**src/rtl/argmax_classifier.sv**
```systemverilog
// -----------------------------------------------------------------------------
// argmax_classifier
//
// Purpose:
//   Sits after the final dense layer. When the layer's level-type ready flag
//   rises, the parallel signed scores are copied into a local buffer and
//   scanned one compare per cycle. The index and value of the largest score
//   are then offered to the consumer on a valid/accept handshake.
//
// Ports:
//   clock         in   rising-edge clock
//   reset         in   asynchronous, active-low reset
//   inputs_ready  in   level flag from the layer; a rising edge means new scores
//   inputs        in   NUM_CLASSES packed signed scores, class i at
//                      [i*DATA_WIDTH +: DATA_WIDTH]
//   class_index   out  index of the maximum score (lowest index on ties)
//   class_score   out  maximum score
//   class_valid   out  result available, held until accepted
//   class_accept  in   consumer takes the result while class_valid=1
//   busy          out  1 while scanning or holding a result
//   class_margin  out  best minus second-best score (ARGMAX_MARGIN_EN only)
//   dbg_state     out  current FSM state (0=IDLE, 1=SCAN, 2=DONE)
//
// Handshake: class_valid rises once the scan completes and stays high, with
//   class_index/class_score (and class_margin) stable, until a clock edge sees
//   class_accept=1. class_valid drops the following cycle. class_accept is
//   ignored whenever class_valid=0. Result outputs keep the last result after
//   acceptance until the next scan completes.
//
// Build option:
//   `define ARGMAX_MARGIN_EN  adds second-best tracking and the class_margin
//   port. Without it the port and that logic are absent; timing is identical.
// -----------------------------------------------------------------------------
module argmax_classifier #(
  parameter int DATA_WIDTH  = 32,
  parameter int NUM_CLASSES = 10,
  parameter int INDEX_WIDTH = (NUM_CLASSES > 1) ? $clog2(NUM_CLASSES) : 1
) (
  input  logic                              clock,
  input  logic                              reset,
  input  logic                              inputs_ready,
  input  logic [NUM_CLASSES*DATA_WIDTH-1:0] inputs,
  output logic [INDEX_WIDTH-1:0]            class_index,
  output logic [DATA_WIDTH-1:0]             class_score,
  output logic                              class_valid,
  input  logic                              class_accept,
  output logic                              busy,
`ifdef ARGMAX_MARGIN_EN
  output logic [DATA_WIDTH:0]               class_margin,
`endif
  output logic [1:0]                        dbg_state
);

  typedef enum logic [1:0] {
    S_IDLE = 2'd0,
    S_SCAN = 2'd1,
    S_DONE = 2'd2
  } state_t;

  localparam logic [INDEX_WIDTH-1:0] LAST_IDX = INDEX_WIDTH'(NUM_CLASSES - 1);

  state_t                        r_state;
  state_t                        w_state_nxt;
  logic                          r_ready_q;
  logic signed [DATA_WIDTH-1:0]  r_buf [NUM_CLASSES];
  logic signed [DATA_WIDTH-1:0]  r_best;
  logic [INDEX_WIDTH-1:0]        r_idx;
  logic [INDEX_WIDTH-1:0]        r_cnt;
  logic [INDEX_WIDTH-1:0]        r_out_idx;
  logic [DATA_WIDTH-1:0]         r_out_score;

  logic                          w_start;
  logic                          w_last;
  logic signed [DATA_WIDTH-1:0]  w_cand;
  logic                          w_gt;
  logic signed [DATA_WIDTH-1:0]  w_next_best;
  logic [INDEX_WIDTH-1:0]        w_next_idx;

  // Only a rising edge of the level flag starts a scan.
  assign w_start     = inputs_ready & ~r_ready_q;
  assign w_last      = (r_cnt == LAST_IDX);
  assign w_cand      = r_buf[r_cnt];
  // Strict compare keeps the earliest index when scores tie.
  assign w_gt        = (w_cand > r_best);
  assign w_next_best = w_gt ? w_cand : r_best;
  assign w_next_idx  = w_gt ? r_cnt  : r_idx;

`ifdef ARGMAX_MARGIN_EN
  localparam logic signed [DATA_WIDTH-1:0] MOST_NEG = {1'b1, {(DATA_WIDTH-1){1'b0}}};

  logic signed [DATA_WIDTH-1:0]  r_second;
  logic signed [DATA_WIDTH-1:0]  w_next_second;
  logic [DATA_WIDTH:0]           w_margin_nxt;
  logic [DATA_WIDTH:0]           r_margin;

  // A displaced best becomes the runner-up; a tie with best lands here too,
  // which is what makes the margin 0 on ties.
  assign w_next_second = w_gt ? r_best :
                         ((w_cand > r_second) ? w_cand : r_second);
  // Sign-extend by one bit so MAX - MIN cannot overflow.
  assign w_margin_nxt  = {w_next_best[DATA_WIDTH-1], w_next_best}
                       - {w_next_second[DATA_WIDTH-1], w_next_second};
  assign class_margin  = r_margin;
`endif

  // State register
  always_ff @(posedge clock or negedge reset) begin
    if (!reset) r_state <= S_IDLE;
    else        r_state <= w_state_nxt;
  end

  // Next-state logic
  always_comb begin
    w_state_nxt = r_state;
    case (r_state)
      S_IDLE: if (w_start) w_state_nxt = (NUM_CLASSES == 1) ? S_DONE : S_SCAN;
      S_SCAN: if (w_last)  w_state_nxt = S_DONE;
      S_DONE: if (class_accept) w_state_nxt = S_IDLE;
      default: w_state_nxt = S_IDLE;
    endcase
  end

  // Datapath: edge detect, score buffer, running maximum, result registers
  always_ff @(posedge clock or negedge reset) begin
    if (!reset) begin
      r_ready_q   <= 1'b0;
      for (int i = 0; i < NUM_CLASSES; i++) r_buf[i] <= '0;
      r_best      <= '0;
      r_idx       <= '0;
      r_cnt       <= '0;
      r_out_idx   <= '0;
      r_out_score <= '0;
`ifdef ARGMAX_MARGIN_EN
      r_second    <= '0;
      r_margin    <= '0;
`endif
    end else begin
      r_ready_q <= inputs_ready;
      case (r_state)
        S_IDLE: begin
          if (w_start) begin
            for (int i = 0; i < NUM_CLASSES; i++)
              r_buf[i] <= inputs[i*DATA_WIDTH +: DATA_WIDTH];
            r_best <= inputs[DATA_WIDTH-1:0];
            r_idx  <= '0;
            r_cnt  <= INDEX_WIDTH'(1);
`ifdef ARGMAX_MARGIN_EN
            r_second <= MOST_NEG;
`endif
            // A single class needs no scan: publish it straight away.
            if (NUM_CLASSES == 1) begin
              r_out_idx   <= '0;
              r_out_score <= inputs[DATA_WIDTH-1:0];
`ifdef ARGMAX_MARGIN_EN
              r_margin    <= '0;
`endif
            end
          end
        end
        S_SCAN: begin
          r_best <= w_next_best;
          r_idx  <= w_next_idx;
`ifdef ARGMAX_MARGIN_EN
          r_second <= w_next_second;
`endif
          if (w_last) begin
            // Publish the post-compare values of the final element.
            r_out_idx   <= w_next_idx;
            r_out_score <= w_next_best;
`ifdef ARGMAX_MARGIN_EN
            r_margin    <= w_margin_nxt;
`endif
          end else begin
            r_cnt <= r_cnt + INDEX_WIDTH'(1);
          end
        end
        default: ;
      endcase
    end
  end

  assign class_index = r_out_idx;
  assign class_score = r_out_score;
  assign class_valid = (r_state == S_DONE);
  assign busy        = (r_state != S_IDLE);
  assign dbg_state   = r_state;

endmodule

```
**config.mk**
```make
export PLATFORM = ihp-sg13g2
export DESIGN_NAME = argmax_classifier
export DESIGN_NICKNAME = d
export VERILOG_FILES = /design/src/rtl/argmax_classifier.sv
export SDC_FILE = /design/constraint.sdc
export NUM_CORES = 1
export LEC_CHECK = 0
export BUFFER_PORTS_ARGS = -buffer_cell sg13g2_buf_2
export CAP_MARGIN = 10
export CORE_MARGIN = 20
export CORE_UTILIZATION = 57
export DETAILED_ROUTE_END_ITERATION = 7
export GPL_ROUTABILITY_DRIVEN = 0
export PLACE_DENSITY = 0.85
export SLEW_MARGIN = 20
export SYNTH_ARGS = -nofsm -noshare
export SYNTH_HDL_FRONTEND = slang
export SYNTH_SLANG_ARGS = --single-unit
```
**constraint.sdc**
```tcl
create_clock -name clock -period 4.1 [get_ports clock]
set_clock_uncertainty 0.2 [all_clocks]
set_input_delay 0.205 -clock clock [delete_from_list [all_inputs] [get_ports clock]]
set_output_delay 0.205 -clock clock [all_outputs]
set_load 0.1 [all_outputs]
```
==> results of run 1 <==
## cell type report
class,instances,area share (%)
sequential,399,41.38
multi-input combinational,1027,30.58
timing repair buffer,900,21.58
clock buffer,65,5.827
inverter,50,0.6107
clock inverter,1,0.01152
antenna,1,0.01152
## Yosys cell counts, types with 25 or more instances
cell	number
a221oi_1	46
a21oi_1	34
and2_1	30
nand2_1	64
nand3_1	38
mux2_1	441
mux4_1	28
inv_1	47
buf_1	78
nor2_1	104
nand2b_1	25
dfrbpq_1	399
o21ai_1	98
## sequential cells by signal (all words and copies together), names as in the netlist
register     count
class_index      4
r_cnt            4
r_idx            4
r_ready_q        1
class_score     32
dbg_state        2
r_buf          320
r_best          32
## cells by family after synthesis
group / after synthesis / share of synthesized area, %
flops: 399 / 54.07
xor+xnor: 7 / 0.2811
compound gates: 211 / 6.237
simple gates: 340 / 8.352
buf+inv: 188 / 5.968
mux: 469 / 25.09
## per-layer routing
metal | track usage, % | share of wire (%)
Metal5 | 0.04436 | 0.23
Metal2 | 39.28 | 48
Metal3 | 23.57 | 42
Metal4 | 2.859 | 9.7
## worst max path at each step
stage                     cells past startpoint  slack, ns              end  startpoint
after floorplan                              17       1.57       r_best[16]    r_cnt[0]
after global placement                       16       0.70  class_score[18]    r_cnt[1]
after detailed placement                     16       0.61  class_score[21]    r_cnt[1]
after CTS                                    16       0.58  class_score[21]    r_cnt[1]
after global routing                         15       0.23  class_score[21]    r_cnt[2]
final                                        15       0.45  class_score[21]    r_cnt[2]
## critical path: cells and delay by family (launching register included)
kind / cells / cell delay (ns)
multiplexers: 1 / 0.21
AND/OR/NAND/NOR: 4 / 0.93
AO/OA/AOI/OAI: 4 / 0.76
buffers and inverters: 5 / 0.97
flip-flops: 1 / 0.25
XOR/XNOR: 1 / 0.19
## power breakdown
| group | switching [mW] | internal [mW] |
|---|---|---|
| Combinational | 3.68 | 3.03 |
| Clock | 1.21 | 2.13 |
| Sequential | 0.869 | 7.83 |
## stage by stage
step                      total power [mW]  area, um^2
after floorplan                      13.38       36150
after global placement               14.55       39200
after detailed placement             14.73       39200
after CTS                            18.23       47230
after global routing                 19.32       47240
final                                18.75       47240
## cells in the final DEF (no fill, tap or decap), types with 11 or more instances in the layout
master / n
inv_1: 48
buf_1: 195
buf_16: 56
nor3_1: 16
dlygate4sd3_1: 323
nand3_1: 38
o21ai_1: 98
buf_2: 378
buf_8: 11
a21o_1: 13
and2_1: 30
a21oi_1: 34
mux2_1: 441
a221oi_1: 46
nand2_1: 64
nor2_1: 104
or3_1: 11
nand2b_1: 25
a22oi_1: 18
dfrbpq_1: 399
mux4_1: 28
==> out/results.ini, run 1 <==
[synth]
netlist_top_cells_area=dfrbpq_1, mux2_1, mux4_1, o21ai_1, nor2_1
yosys.area.top_type=dfrbpq_1
synth_top_cell_area_share_pct=54.07
ys.flop_type=dfrbpq_1
syn_avg_cell_area_um2=22.40
yosysSeqAreaShare_pct=54.07
syn_inst=1614
synth_seq_cells=399
yosysWarnings=1
ys_types=38
postSynthNetCount=1938
syn_area_um2=36150

[power_and_ir_drop]
ir_drop_v=0.005021
power.density_nw_per_um2=397.0
p_leak_nw=1420

[floorplanning]
die_w_um=291.8
num_rows=65
start_util_pct=58.49
die_height_um=291.8
taps=0
ios=364
die_area_um2=85160
core_um2=61800

[detailed_routing]
first_iter_violations=1484
metal2_length_um=51030
firstDrtPassIters=5
vias_per_cell=7.083
ant_nets=0
post_drt_wl_per_cell_um=43.35
metal4_length_um=10260
via_count=17300
wl_metal3_um=44370
routed_wl_um=105900
drcViolationCount=0

[timing]
drv_slew=0
drv_fanout=0
fin_crit_sh_pct=89.08
grt_setup_unrepaired=false
relSlewSlack_pct=82.01
period_needed_ns=3.652
hold_slack_ns=0.08255
hold_viol=0
max_freq_ghz=0.2738
setup_slack_ns=0.4478
setup_viol=0
worst_pin_slew_ns=0.4512
tns_ns=0

[global_route]
grt_overflow=0
grt_pass1_vias=17490
grtUsageTotal_pct=15.94
antenna_found_initial=1
grt_pass1_wl_um=150600
grt_max_degree=9

[placed_design]
placed_cells=2053
port_buffers=363
pre_cts_ws_ns=0.6074
hpwl_um=69870

[layout]
fin_cells=2443
regArea_um2=19550
nets=2761
area_growth_pct=30.68
final_core_util_pct=76.44
multi_input_area_um2=14440
fill_cells=2116
drive_above_1_share_pct=19.00

[clock_tree]
cts_tree=done
htree_levels=3
cts_hold_buf=323
root_buffer=buf_8
postCtsSetupRepairBufs=0
insertion_delay_ns=0.34
clock-sinks=399
cts.clk_slew.worst_paths_ns=0.03
cts_buffer_depth=3
cts_buffers=59
cts_resized=0

[job]
drv_cap=0

[worst_setup_path]
cp_cell_sequence=buf_1 -> inv_2 -> nor2_1 -> a21oi_1 -> a22oi_1 -> xnor2_1 -> nand4_1 -> or3_1 -> and4_1 -> a221oi_1 -> buf_1 -> buf_2 -> buf_1 -> mux2_1 -> o21ai_1
rr_startpoint=r_cnt[2]
critical_path.max_fanout=8
critPathMaxStageDelay_ns=0.38
worstRegToRegCells=15
path_class=reg -> reg
crit_path_end_kind=flop
path_common_cell=buf_1
cp.required_ns=4.10
arrival_ns=3.65
startpoint_type=flop
r2r-end=class_score[21]
worst_path_max_delay_cell=nor2_1
rrSetupSlack_ns=0.45

[worst_hold_path]
worstHoldStart=class_score[17]
min_path_type=reg -> reg
min_to=class_score[17]
hold_depth=2

[run_status]
status=complete, no violations

No activity file was read; power rests on OpenSTA's default activity.
==> run 2: changes to the inputs <==
--- a/config.mk
+++ b/config.mk
@@ -12,6 +12,7 @@
 export DETAILED_ROUTE_END_ITERATION = 7
 export GPL_ROUTABILITY_DRIVEN = 0
 export PLACE_DENSITY = 0.85
+export RECOVER_POWER = 100
 export SLEW_MARGIN = 20
 export SYNTH_ARGS = -nofsm -noshare
 export SYNTH_HDL_FRONTEND = slang
==> run 2 against run 1 <==
Effect of this change:
- core utilization down 0.19 points
- clock power about the same
- routed wire length hardly changed
- cell count stayed put
- sequential power hardly changed
- clock-buffer cell count unchanged
- critical endpoint unchanged
- largest cell class unchanged
- largest power group unchanged
- highest routed layer unchanged
==> out/results.ini, run 2 (synthesis results as in run 1) <==
[run_status]
status=complete, no violations

[layout]
nets=2761
area_growth_pct=30.35
mostFrequentLayoutCells=mux2_1, dfrbpq_1, buf_2
drive_above_1_share_pct=16.95
final_core_util_pct=76.24
layout_commonest_cell=mux2_1
largest_reg_flops=320
fin_cells=2443
top_register=r_buf
fin_area_um2=47120

[timing]
setup_slack_ns=0.2879
drv_fanout=0
relSlewSlack_pct=79.38
fin_crit_sh_pct=92.98
setup_viol=0
drv_slew=0
period_needed_ns=3.812
max_freq_ghz=0.2623
hold_slack_ns=0.08162
hold_viol=0
worst_pin_slew_ns=0.5170
tns_ns=0
grt_setup_unrepaired=false

[global_route]
grtUsageTotal_pct=15.94
grt_pass1_wl_um=150600
grt_pass1_vias=17490
antenna_found_initial=1
grt_max_degree=9
grt_overflow=0

[power_and_ir_drop]
p_leak_nw=1420
ir_drop_v=0.005107
finalPower_mw=18.70
power.density_nw_per_um2=396.9

[floorplanning]
die_w_um=291.8
num_rows=65
die_height_um=291.8
die_area_um2=85160
start_util_pct=58.49
core_um2=61800
taps=0
ios=364

[detailed_routing]
ant_nets=0
routed_wl_um=106000
first_iter_violations=1522
drcViolationCount=0
via_count=17330
post_drt_wl_per_cell_um=43.38
firstDrtPassIters=5
metal4_length_um=9849
vias_per_cell=7.093
wl_metal3_um=44230
metal2_length_um=51620

[worst_setup_path]
critPathMaxStageDelay_ns=0.32
crit_path_start=r_cnt[1]
path_class=reg -> reg
worst_path_max_delay_cell=buf_1
cp_cell_sequence=buf_1 -> buf_1 -> mux4_1 -> mux2_1 -> a21o_1 -> xnor2_1 -> nor4_1 -> nand4_1 -> or3_1 -> and4_1 -> a221oi_1 -> buf_1 -> buf_2 -> buf_1 -> mux2_1 -> o21ai_1
rr_startpoint=r_cnt[1]
critical_path.max_fanout=8
cp_top_family=buffers and inverters
rrSetupSlack_ns=0.29
startpoint_type=flop
arrival_ns=3.81
path_common_cell=buf_1
crit_path_end_kind=flop
crit_buf_inv=5
cp.required_ns=4.10
r2r-end=class_score[21]
worstRegToRegCells=16

[worst_hold_path]
min_path_type=reg -> reg
min_to=class_score[25]
hold_depth=2
worstHoldStart=class_score[25]

[placed_design]
placed_cells=2053
port_buffers=363
pre_cts_ws_ns=0.6074
place_area_um2=39200
hpwl_um=69870

[clock_tree]
insertion_delay_ns=0.35
cts_tree=done
cts_resized=0
clock-sinks=399
cts_buffer_depth=3
root_buffer=buf_8
cts.clk_slew.worst_paths_ns=0.03
cts_buffers=59
htree_levels=3

[job]
drv_cap=0

[run 2: changes by cell type in the layout (fill, tap and decap cells not counted)]
| cell | delta |
|---|---|
| buf_2 | -47 |
| nor4_2 | -1 |
| buf_4 | -1 |
| buf_8 | -1 |
| buf_1 | +49 |
| nor4_1 | +1 |
[run 2: how the worst max path moves through the flow]
stage	end	slack, ns	cells after the start
6_report	class_score[21]	0.29	16
5_1_grt	class_score[21]	0.13	16
4_1_cts	class_score[21]	0.58	16
3_5_place_dp	class_score[21]	0.61	16
3_3_place_gp	class_score[18]	0.70	16
2_1_floorplan	r_best[16]	1.57	17
[run 2: layout make-up]
cell class | instances | area (um^2)
clock buffers | 65 | 2752
fillers | 2146 | 14680
repair buffers | 900 | 10090
flip-flops and latches | 399 | 19550
inverters | 50 | 288.5
multi-input cells | 1027 | 14430
diodes | 1 | 5.443
clock inverters | 1 | 5.443
[run 2: layer usage]
metal	part of all wire, %	vias up	global-route usage [%]
Metal4	9.3	40	2.859
Metal1	-	7794	-
Metal5	0.26	-	0.04436
Metal3	42	1107	23.57
Metal2	49	8386	39.28
[run 2: report_power, final]
group / total, mW / internal, mW / switching [mW]
logic: 6.66 / 2.98 / 3.68
registers: 8.69 / 7.83 / 0.861
clock network: 3.36 / 2.13 / 1.22
total: 18.7 / 12.9 / 5.76
[run 2: worst min-delay path: cells and delay by family (launching register included)]
kind	cells	cell delay [ns]
AOI/OAI and AO/OA	1	0.04
DFF	1	0.17
and+or+nand+nor	1	0.04
[run 2: repair_timing]
| action | in CTS | in global routing |
|---|---|---|
| hold buffers | 323 | 0 |
| setup buffers | 0 | 0 |
| endpoints found under the hold margin | 356 | 0 |
| setup endpoints to repair | 0 | 0 |
==> run 3: changes to the inputs <==
--- a/config.mk
+++ b/config.mk
@@ -8,10 +8,10 @@
 export BUFFER_PORTS_ARGS = -buffer_cell sg13g2_buf_2
 export CAP_MARGIN = 10
 export CORE_MARGIN = 20
-export CORE_UTILIZATION = 57
+export CORE_UTILIZATION = 60
 export DETAILED_ROUTE_END_ITERATION = 7
 export GPL_ROUTABILITY_DRIVEN = 0
-export PLACE_DENSITY = 0.85
+export PLACE_DENSITY = 0.88
 export RECOVER_POWER = 100
 export SLEW_MARGIN = 20
 export SYNTH_ARGS = -nofsm -noshare
==> run 3 against run 2 <==
Effect of this change:
- clock power about the same
- sequential share of layout area about the same
- design area about the same
- non-clock buffer count is 3 lower
- core utilization grew 3.2 points
- largest cell class unchanged
- die area is 4.3% lower
- flip-flop and latch count stayed put
==> out/results.ini, run 3 (synthesis results as in run 1) <==
[worst_setup_path]
worstRegToRegCells=16
startpoint_type=flop
crit_path_start=r_cnt[0]
path_class=reg -> reg
r2r-end=class_score[16]
rr_startpoint=r_cnt[0]
critical_path.max_fanout=8
cp.required_ns=4.10
arrival_ns=3.85
rrSetupSlack_ns=0.25
crit_path_end_kind=flop

[floorplanning]
num_rows=64
die_height_um=285.5
core_um2=59340
ios=364
die_area_um2=81480
die_w_um=285.5
start_util_pct=60.92
taps=0

[detailed_routing]
firstDrtPassIters=5
via_count=18010
drcViolationCount=0
vias_per_cell=7.383
routed_wl_um=110100
ant_nets=0
first_iter_violations=1951
post_drt_wl_per_cell_um=45.13

[clock_tree]
cts_buffer_depth=3
htree_levels=3
cts_buffers=59
root_buffer=buf_8
insertion_delay_ns=0.35
cts_tree=done
cts.clk_slew.worst_paths_ns=0.03
clock-sinks=399

[timing]
tns_ns=0
period_needed_ns=3.851
worst_pin_slew_ns=0.5707
drv_slew=0
grt_setup_unrepaired=false
max_freq_ghz=0.2597
drv_fanout=0
relSlewSlack_pct=77.24
setup_viol=0
hold_slack_ns=0.07994
fin_crit_sh_pct=93.93
hold_viol=0

[placed_design]
hpwl_um=70430
port_buffers=363

[layout]
mostFrequentLayoutCells=mux2_1, dfrbpq_1, buf_2
area_growth_pct=30.37
drive_above_1_share_pct=17.02
top_register=r_buf
layout_commonest_cell=mux2_1
largest_reg_flops=320
nets=2758
diodes=0

[worst_hold_path]
hold_depth=2
worstHoldStart=class_score[27]
min_to=class_score[27]
min_path_type=reg -> reg

[global_route]
grt_pass1_wl_um=154100
grt_pass1_vias=17730
antenna_found_initial=0
grt_overflow=0
grtUsageTotal_pct=17.21
grt_max_degree=9

[power_and_ir_drop]
p_seq_share_pct=46.5
pwr-share-comb_pct=35.7
p_switching_mw=5.928
power.density_nw_per_um2=400.4
switching_share_pct=31.41
p_leak_nw=1282
power.internal_mw=12.94
ir_drop_v=0.007700
clkPwrFrac_pct=17.8

[run_status]
status=complete, no violations

[job]
drv_cap=0

==> run 3: worst max path at each step <==
stage / endpoint / slack [ns] / depth (start not counted)
floorplan: r_best[16] / 1.57 / 17
global route: class_score[16] / 0.08 / 16
CTS: class_score[16] / 0.37 / 16
finish: class_score[16] / 0.25 / 16
detailed placement: class_score[16] / 0.40 / 16
global placement: class_score[18] / 0.49 / 16
==> run 3: worst max-delay path, stage by stage, from the launching register on <==
cell and delay (ns):
dfrbpq_2 0.31, buf_1 0.24, buf_1 0.29, mux2_1 0.20, nand3_1 0.23, a221oi_1 0.28, a221oi_1 0.12, a21oi_1 0.11
a221oi_1 0.10, or3_1 0.16, and4_1 0.09, a221oi_1 0.27, buf_1 0.25, buf_1 0.26, buf_1 0.27, mux2_1 0.23
o21ai_1 0.09
==> run 3: metrics by stage <==
stage               area, um^2  util, %  worst slack [ns]  power [mW]  std cells
floorplan                36150        -             1.574       13.38       1614
global placement         39190    66.04            0.4878       14.54       2050
detailed placement       39190    66.04            0.3995       14.73       2050
CTS                      47220    79.58            0.3728       18.22       2439
global route             47130    79.42           0.08100       19.34       2439
finish                   47130    79.42            0.2488       18.87       2439
==> run 3: final cells by class <==
class / count / area (um^2)
clock buffer: 65 / 2752
clock inverter: 1 / 5.443
fill: 1858 / 12210
inverter: 50 / 286.7
multi-input combinational: 1027 / 14440
sequential: 399 / 19550
timing repair buffer: 897 / 10100
==> run 3: power groups by stage <==
stage	logic, mW	clock network (mW)	registers [mW]
2_1_floorplan	4.56	0	8.83
3_3_place_gp	5.93	0	8.61
3_5_place_dp	6.08	0	8.65
4_1_cts	6.34	3.25	8.64
5_1_grt	7.02	3.44	8.87
6_report	6.73	3.36	8.78
==> run 3: repair_timing <==
| action | in CTS | in global routing |
|---|---|---|
| setup buffers | 0 | 0 |
| gates resized for setup | 0 | 1 |
| setup endpoints to repair | 0 | 1 |
| hold buffers | 323 | 0 |
| hold endpoints to repair | 357 | 0 |
==> run 3: layer usage <==
metal	global-route usage [%]	wire, um
Metal5	0.1820	691
Metal4	3.955	13230
Metal3	24.71	44870
Metal2	42.30	51270
